[src/rtl/uart_autobaud_detect.sv]
// Automatic baud-rate detector: times low pulses of 0x55 sync characters on RX,
// classifies them as 9600/57600/115200 and locks after MATCH_N agreeing pulses.
module uart_autobaud_detect #(
  parameter int REF_9600   = 324,
  parameter int REF_57600  = 53,
  parameter int REF_115200 = 26,
  parameter int MIN_115200 = 300,
  parameter int MIN_57600  = 651,
  parameter int MAX_57600  = 1300,
  parameter int MIN_9600   = 3900,
  parameter int MAX_9600   = 6500,
  parameter int MATCH_N    = 2,
  parameter int CNT_W      = 13
) (
  input  logic       clk,
  input  logic       rst_n,
  input  logic       rx,
  input  logic       rearm,
  output logic [8:0] refer,
  output logic       locked,
  output logic       err
);

  typedef enum logic [1:0] {S_IDLE, S_MEASURE, S_CHECK, S_LOCKED} state_t;
  typedef enum logic [1:0] {CL_NONE, CL_115200, CL_57600, CL_9600} class_t;

  localparam logic [CNT_W-1:0] L_MIN115 = CNT_W'(MIN_115200);
  localparam logic [CNT_W-1:0] L_MIN576 = CNT_W'(MIN_57600);
  localparam logic [CNT_W-1:0] L_MAX576 = CNT_W'(MAX_57600);
  localparam logic [CNT_W-1:0] L_MIN96  = CNT_W'(MIN_9600);
  localparam logic [CNT_W-1:0] L_MAX96  = CNT_W'(MAX_9600);
  localparam logic [2:0]       L_MATCH  = 3'(MATCH_N);

  state_t           r_state, w_state;
  class_t           r_last, w_last, w_class;
  logic             r_sync1, r_sync2, r_rx_prev;
  logic [CNT_W-1:0] r_cnt, w_cnt;
  logic [2:0]       r_match, w_match, w_inc;
  logic [8:0]       r_refer, w_refer;
  logic             r_locked, w_locked, r_err, w_err;
  logic             w_fall;

  function automatic class_t classify(input logic [CNT_W-1:0] len);
    if (len >= L_MIN115 && len < L_MIN576)  return CL_115200;
    if (len >= L_MIN576 && len <= L_MAX576) return CL_57600;
    if (len >= L_MIN96  && len <= L_MAX96)  return CL_9600;
    return CL_NONE;
  endfunction

  function automatic logic [8:0] divisor(input class_t cl);
    case (cl)
      CL_115200: return 9'(REF_115200);
      CL_57600:  return 9'(REF_57600);
      CL_9600:   return 9'(REF_9600);
      default:   return 9'd0;
    endcase
  endfunction

  assign w_fall  = r_rx_prev & ~r_sync2;
  assign w_class = classify(r_cnt);

  always_comb begin
    w_state  = r_state;
    w_cnt    = r_cnt;
    w_match  = r_match;
    w_last   = r_last;
    w_refer  = r_refer;
    w_locked = r_locked;
    w_err    = 1'b0;
    w_inc    = (w_class == r_last) ? r_match + 3'd1 : 3'd1;
    case (r_state)
      S_IDLE: begin
        if (w_fall) begin
          w_state = S_MEASURE;
          w_cnt   = CNT_W'(1);
        end
      end
      S_MEASURE: begin
        if (r_sync2) w_state = S_CHECK;
        else if (r_cnt != '1) w_cnt = r_cnt + 1'b1;
      end
      S_CHECK: begin
        if (w_class == CL_NONE) begin
          w_err   = 1'b1;
          w_match = 3'd0;
          w_last  = CL_NONE;
          w_state = S_IDLE;
        end else begin
          w_match = w_inc;
          w_last  = w_class;
          if (w_inc >= L_MATCH) begin
            w_refer  = divisor(w_class);
            w_locked = 1'b1;
            w_state  = S_LOCKED;
          end else begin
            w_state = S_IDLE;
          end
        end
      end
      default: ;
    endcase
    // rearm overrides everything, including a lock completing this cycle; refer is kept
    if (rearm) begin
      w_state  = S_IDLE;
      w_locked = 1'b0;
      w_match  = 3'd0;
      w_last   = CL_NONE;
      w_refer  = r_refer;
      w_err    = 1'b0;
    end
  end

  always_ff @(posedge clk or negedge rst_n) begin
    if (!rst_n) begin
      r_state   <= S_IDLE;
      r_sync1   <= 1'b1;
      r_sync2   <= 1'b1;
      r_rx_prev <= 1'b1;
      r_cnt     <= '0;
      r_match   <= 3'd0;
      r_last    <= CL_NONE;
      r_refer   <= 9'd0;
      r_locked  <= 1'b0;
      r_err     <= 1'b0;
    end else begin
      r_sync1   <= rx;
      r_sync2   <= r_sync1;
      r_rx_prev <= r_sync2;
      r_state   <= w_state;
      r_cnt     <= w_cnt;
      r_match   <= w_match;
      r_last    <= w_last;
      r_refer   <= w_refer;
      r_locked  <= w_locked;
      r_err     <= w_err;
    end
  end

  assign refer  = r_refer;
  assign locked = r_locked;
  assign err    = r_err;

endmodule
[config.mk]
export PLATFORM = asap7
export DESIGN_NAME = uart_autobaud_detect
export DESIGN_NICKNAME = d
export VERILOG_FILES = /design/src/rtl/uart_autobaud_detect.sv
export SDC_FILE = /design/constraint.sdc
export NUM_CORES = 1
export LEC_CHECK = 0
export BUFFER_PORTS_ARGS = -buffer_cell BUFx2_ASAP7_75t_R
export CORE_ASPECT_RATIO = 0.75
export CORE_MARGIN = 2.5
export CORE_UTILIZATION = 50
export CORNER = TC
export CTS_CLUSTER_DIAMETER = 8
export CTS_CLUSTER_SIZE = 25
export DETAILED_ROUTE_END_ITERATION = 6
export PLACE_DENSITY = 0.7
export RECOVER_POWER = 25
export SYNTH_ARGS = -nofsm -noshare
export SYNTH_HDL_FRONTEND = slang
export SYNTH_SLANG_ARGS = --single-unit
[constraint.sdc]
# times in ps, capacitances in fF
create_clock -name clk -period 429 [get_ports clk]
set_input_delay 64.35 -clock clk [delete_from_list [all_inputs] [get_ports clk]]
set_output_delay 64.35 -clock clk [all_outputs]
set_load 2 [all_outputs]
==> impl_metrics.tcl <==
set metrics [dict create \
    postSynthAreaPerCell_um2 0.1384 \
    grt.overflow.total 0 \
    cp_slowest_cell "DFFASRHQNx1" \
    start_util 0.5376 \
    dieArea_um2 160.6 \
    pwr-share-comb 0.157 \
    synth_comb_area_leader "simple AND/OR/NAND/NOR gates" \
    cts_setup_buffers 0 \
    yosysSeqAreaShare 0.3894 \
    synth_top_area_frac 0.3894 \
    nNetsFinal 249 \
    post-route-cell-area_um2 31.93 \
    netlist_instances 211 \
    ios 15 \
    insertion_delay_ps 51 \
    wl_m2_um 220 \
    dp_hpwl_um 368 \
    cp.arrival_ps 412 \
    report.final.slew_viol_count 0 \
    routed_wl_um 485 \
    swShare 0.3203 \
    p_seq_frac 0.438 \
    num_rows 23 \
    worst_clock_skew_ps 5.142 \
    required_ps 463 \
    synth_xor_area_frac 0.01697 \
    final-setup-viol-count 0 \
    synth-seq-cells 30 \
    first_pass_iters 3 \
    die_x_um 13.82 \
    relSlewSlack 0.5695 \
    wl_per_cell_um 1.661 \
    cp-start-kind "flop" \
    crit_path_cell_trace "AND3x1, OR5x1, AOI22x1, OR2x2, OA211x2, OA31x2, AND5x1, AO221x2" \
    grt_use_total 0.03726 \
    status "completed" \
    grt_pass1_wl_um 810 \
    p_leak_nw 24.10 \
    drt_iter0_drc 76 \
    root_buffer "BUFx2" \
    synth_fa_ha_area_frac 0 \
    vias 2015 \
    routabilityCongestion 0.5623 \
    fin_ws_ps 50.78 \
    cts_resized 0 \
    grt_max_degree 31 \
    tns_ps 0 \
    final_hold_viol_count 0 \
    whs_path_depth 1 \
    vdd_drop_max_uv 1830 \
    wl_m3_um 208 \
    reg2reg_depth 8 \
    synthTopCellsByArea "DFFASRHQNx1 (39%), AO21x1 (4.2%), NAND2x1 (4.2%), INVx1 (3.7%), OAI21x1 (3.6%)" \
    path_buf_inv 0 \
    clk_pin_slew_ps 30 \
    max-cap-violations 0 \
    powerDensity_nw_per_um2 4594 \
    cts_buffer_depth 2 \
    drive_above_1_share 0.2886 \
    portBuffers 13 \
    clkPwrFrac 0.404 \
    endpoint_kind "flop" \
    synth_compound_area_frac 0.2247 \
    post_dp_cell_area_um2 31.11 \
    rsz0062_at_grt "no" \
    crit_fanout 12 \
    synth_cell_types 46 \
    core_area_um2 54.33 \
    internal-power_mw 0.09968 \
    route.detailed.drc 0 \
    place_ws_ps 57.25 \
    cts_buffers 5 \
    hold_class "in -> reg" \
    via_per_inst 6.901 \
    first_global_vias 1788 \
    synth_area_um2 29.20 \
    htree_levels 2 \
    wl_m4_um 45 \
    cp_slowest_stage_delay_ps 103 \
    drtAntennaViolNets 0 \
    fmax_ghz 2.644 \
    worstSetupPathType "reg -> reg" \
    cts_sinks 30 \
    yosys.area_share.simple 0.2611 \
    n_antenna_cell 0 \
    yosysTopAreaCell "DFFASRHQNx1" \
    synthToLayoutAreaGrowth_pct 9.335 \
    die_h_um 11.62 \
    cts_hold_buf 0 \
    cts_tree "built" \
    yosys_warnings 1 \
    cp.depth 8 \
    period_share 0.8816 \
    crit_family "simple AND/OR/NAND/NOR gates" \
    worst_pin_slew_ps 137.8 \
    min_period_ps 378.2 \
    switching_power_mw 0.04699 \
]
-- path summary, 6_finish.rpt --
path	to	slack [ps]	from
min	r_sync1$_DFF_PN1_	9	rx
min in group asynchronous	r_cnt[0]$_DFFE_PN0P_	32	rst_n
min reg2reg	r_sync2$_DFF_PN1_	47	r_sync1$_DFF_PN1_
max reg2reg	r_state[1]$_DFFE_PN0P_	51	r_cnt[5]$_DFFE_PN0P_
max	r_state[1]$_DFFE_PN0P_	51	r_cnt[5]$_DFFE_PN0P_
max in group asynchronous	r_sync2$_DFF_PN1_	333	rst_n
-- kinds of logic after synthesis --
logic type | count (synthesis)
flip-flops | 30
XOR/XNOR | 3
buffers and inverters | 44
AND/OR/NAND/NOR | 77
AO/OA/AOI/OAI | 55
other | 2
-- through the flow --
step                      cells  hold slack [ps]  total power, mW  utilization
after floorplan             240            37.68          0.08612            -
after global placement      284            47.01          0.08879       0.5727
after detailed placement    284            48.97          0.08917       0.5727
after CTS                   292            8.014           0.1479       0.5878
after global routing        292            5.907           0.1525       0.5878
final                       292            8.836           0.1467       0.5878
-- worst register-to-register path: cells and delay by family (launching register included) --
kind / cells / stage delay, ps
AO/OA/AOI/OAI: 4 / 108
flip-flops: 1 / 103
AND/OR/NAND/NOR: 4 / 153
-- cell type report --
class,instances,area [um2]
fillers,296,22.39
multi-input cells,135,14.68
flip-flops and latches,30,11.37
tie cells,31,1.356
well taps,46,1.341
repair buffers,16,1.210
inverters,26,1.152
clock buffers,8,0.8165
-- power groups by stage --
stage	Combinational, mW	Sequential, mW	Clock (mW)
after floorplan	0.0247	0.0614	0
after global placement	0.0229	0.0659	0
after detailed placement	0.0231	0.0660	0
after CTS	0.0232	0.0643	0.0605
after global routing	0.0248	0.0648	0.0629
final	0.0231	0.0643	0.0593
-- placed cells by master, fill, tap and decap left out, types with 3 or more instances in the layout --
cell         instances
NOR2x1               9
OA21x2              10
OR3x1                7
DFFASRHQNx1         30
NAND2x1             14
OR4x1                4
TIEHIx1             30
OA31x2               3
INVx1               25
AND3x1              11
OAI21x1              9
AOI21x1              3
AO21x1              14
OR2x2                7
BUFx2               19
OA211x2              4
OR5x1                3
AND2x2               8
BUFx3                3
-- per-layer routing --
layer,global-route usage,share of wire,vias up
M3,0.06339,0.43,103
M6,0,0,0
M5,0.009799,0.021,0
M2,0.09421,0.45,1147
M4,0.01454,0.093,9
M7,0,0,-
M1,-,-,756
-- sequential cells by signal, indices dropped and copies added, names as in the netlist --
signal     flops
r_rx_prev      1
r_state        2
r_cnt         13
err            1
locked         1
r_sync2        1
r_last         2
r_match        3
refer          5
r_sync1        1
-- cell usage after synthesis, drive strengths merged --
library cell	n
DFFASRHQN	30
INV	26
BUF	18
AO21	15
NAND2	14
AND3	11
AND2	10
OA21	10
NOR2	9
OAI21	9
OR2	8
OR3	8
AND4	4
OA211	4
OR4	4
OR5	4
AO221	3
AOI21	3
OA31	3
AND5	2
AO22	2
AO32	2
NOR3	2
XOR2	2
AO211	1
AOI221	1
AOI22	1
NAND3	1
OAI22	1
TIEHI	1
TIELO	1
XNOR2	1
No activity file was read; power rests on OpenSTA's default activity.
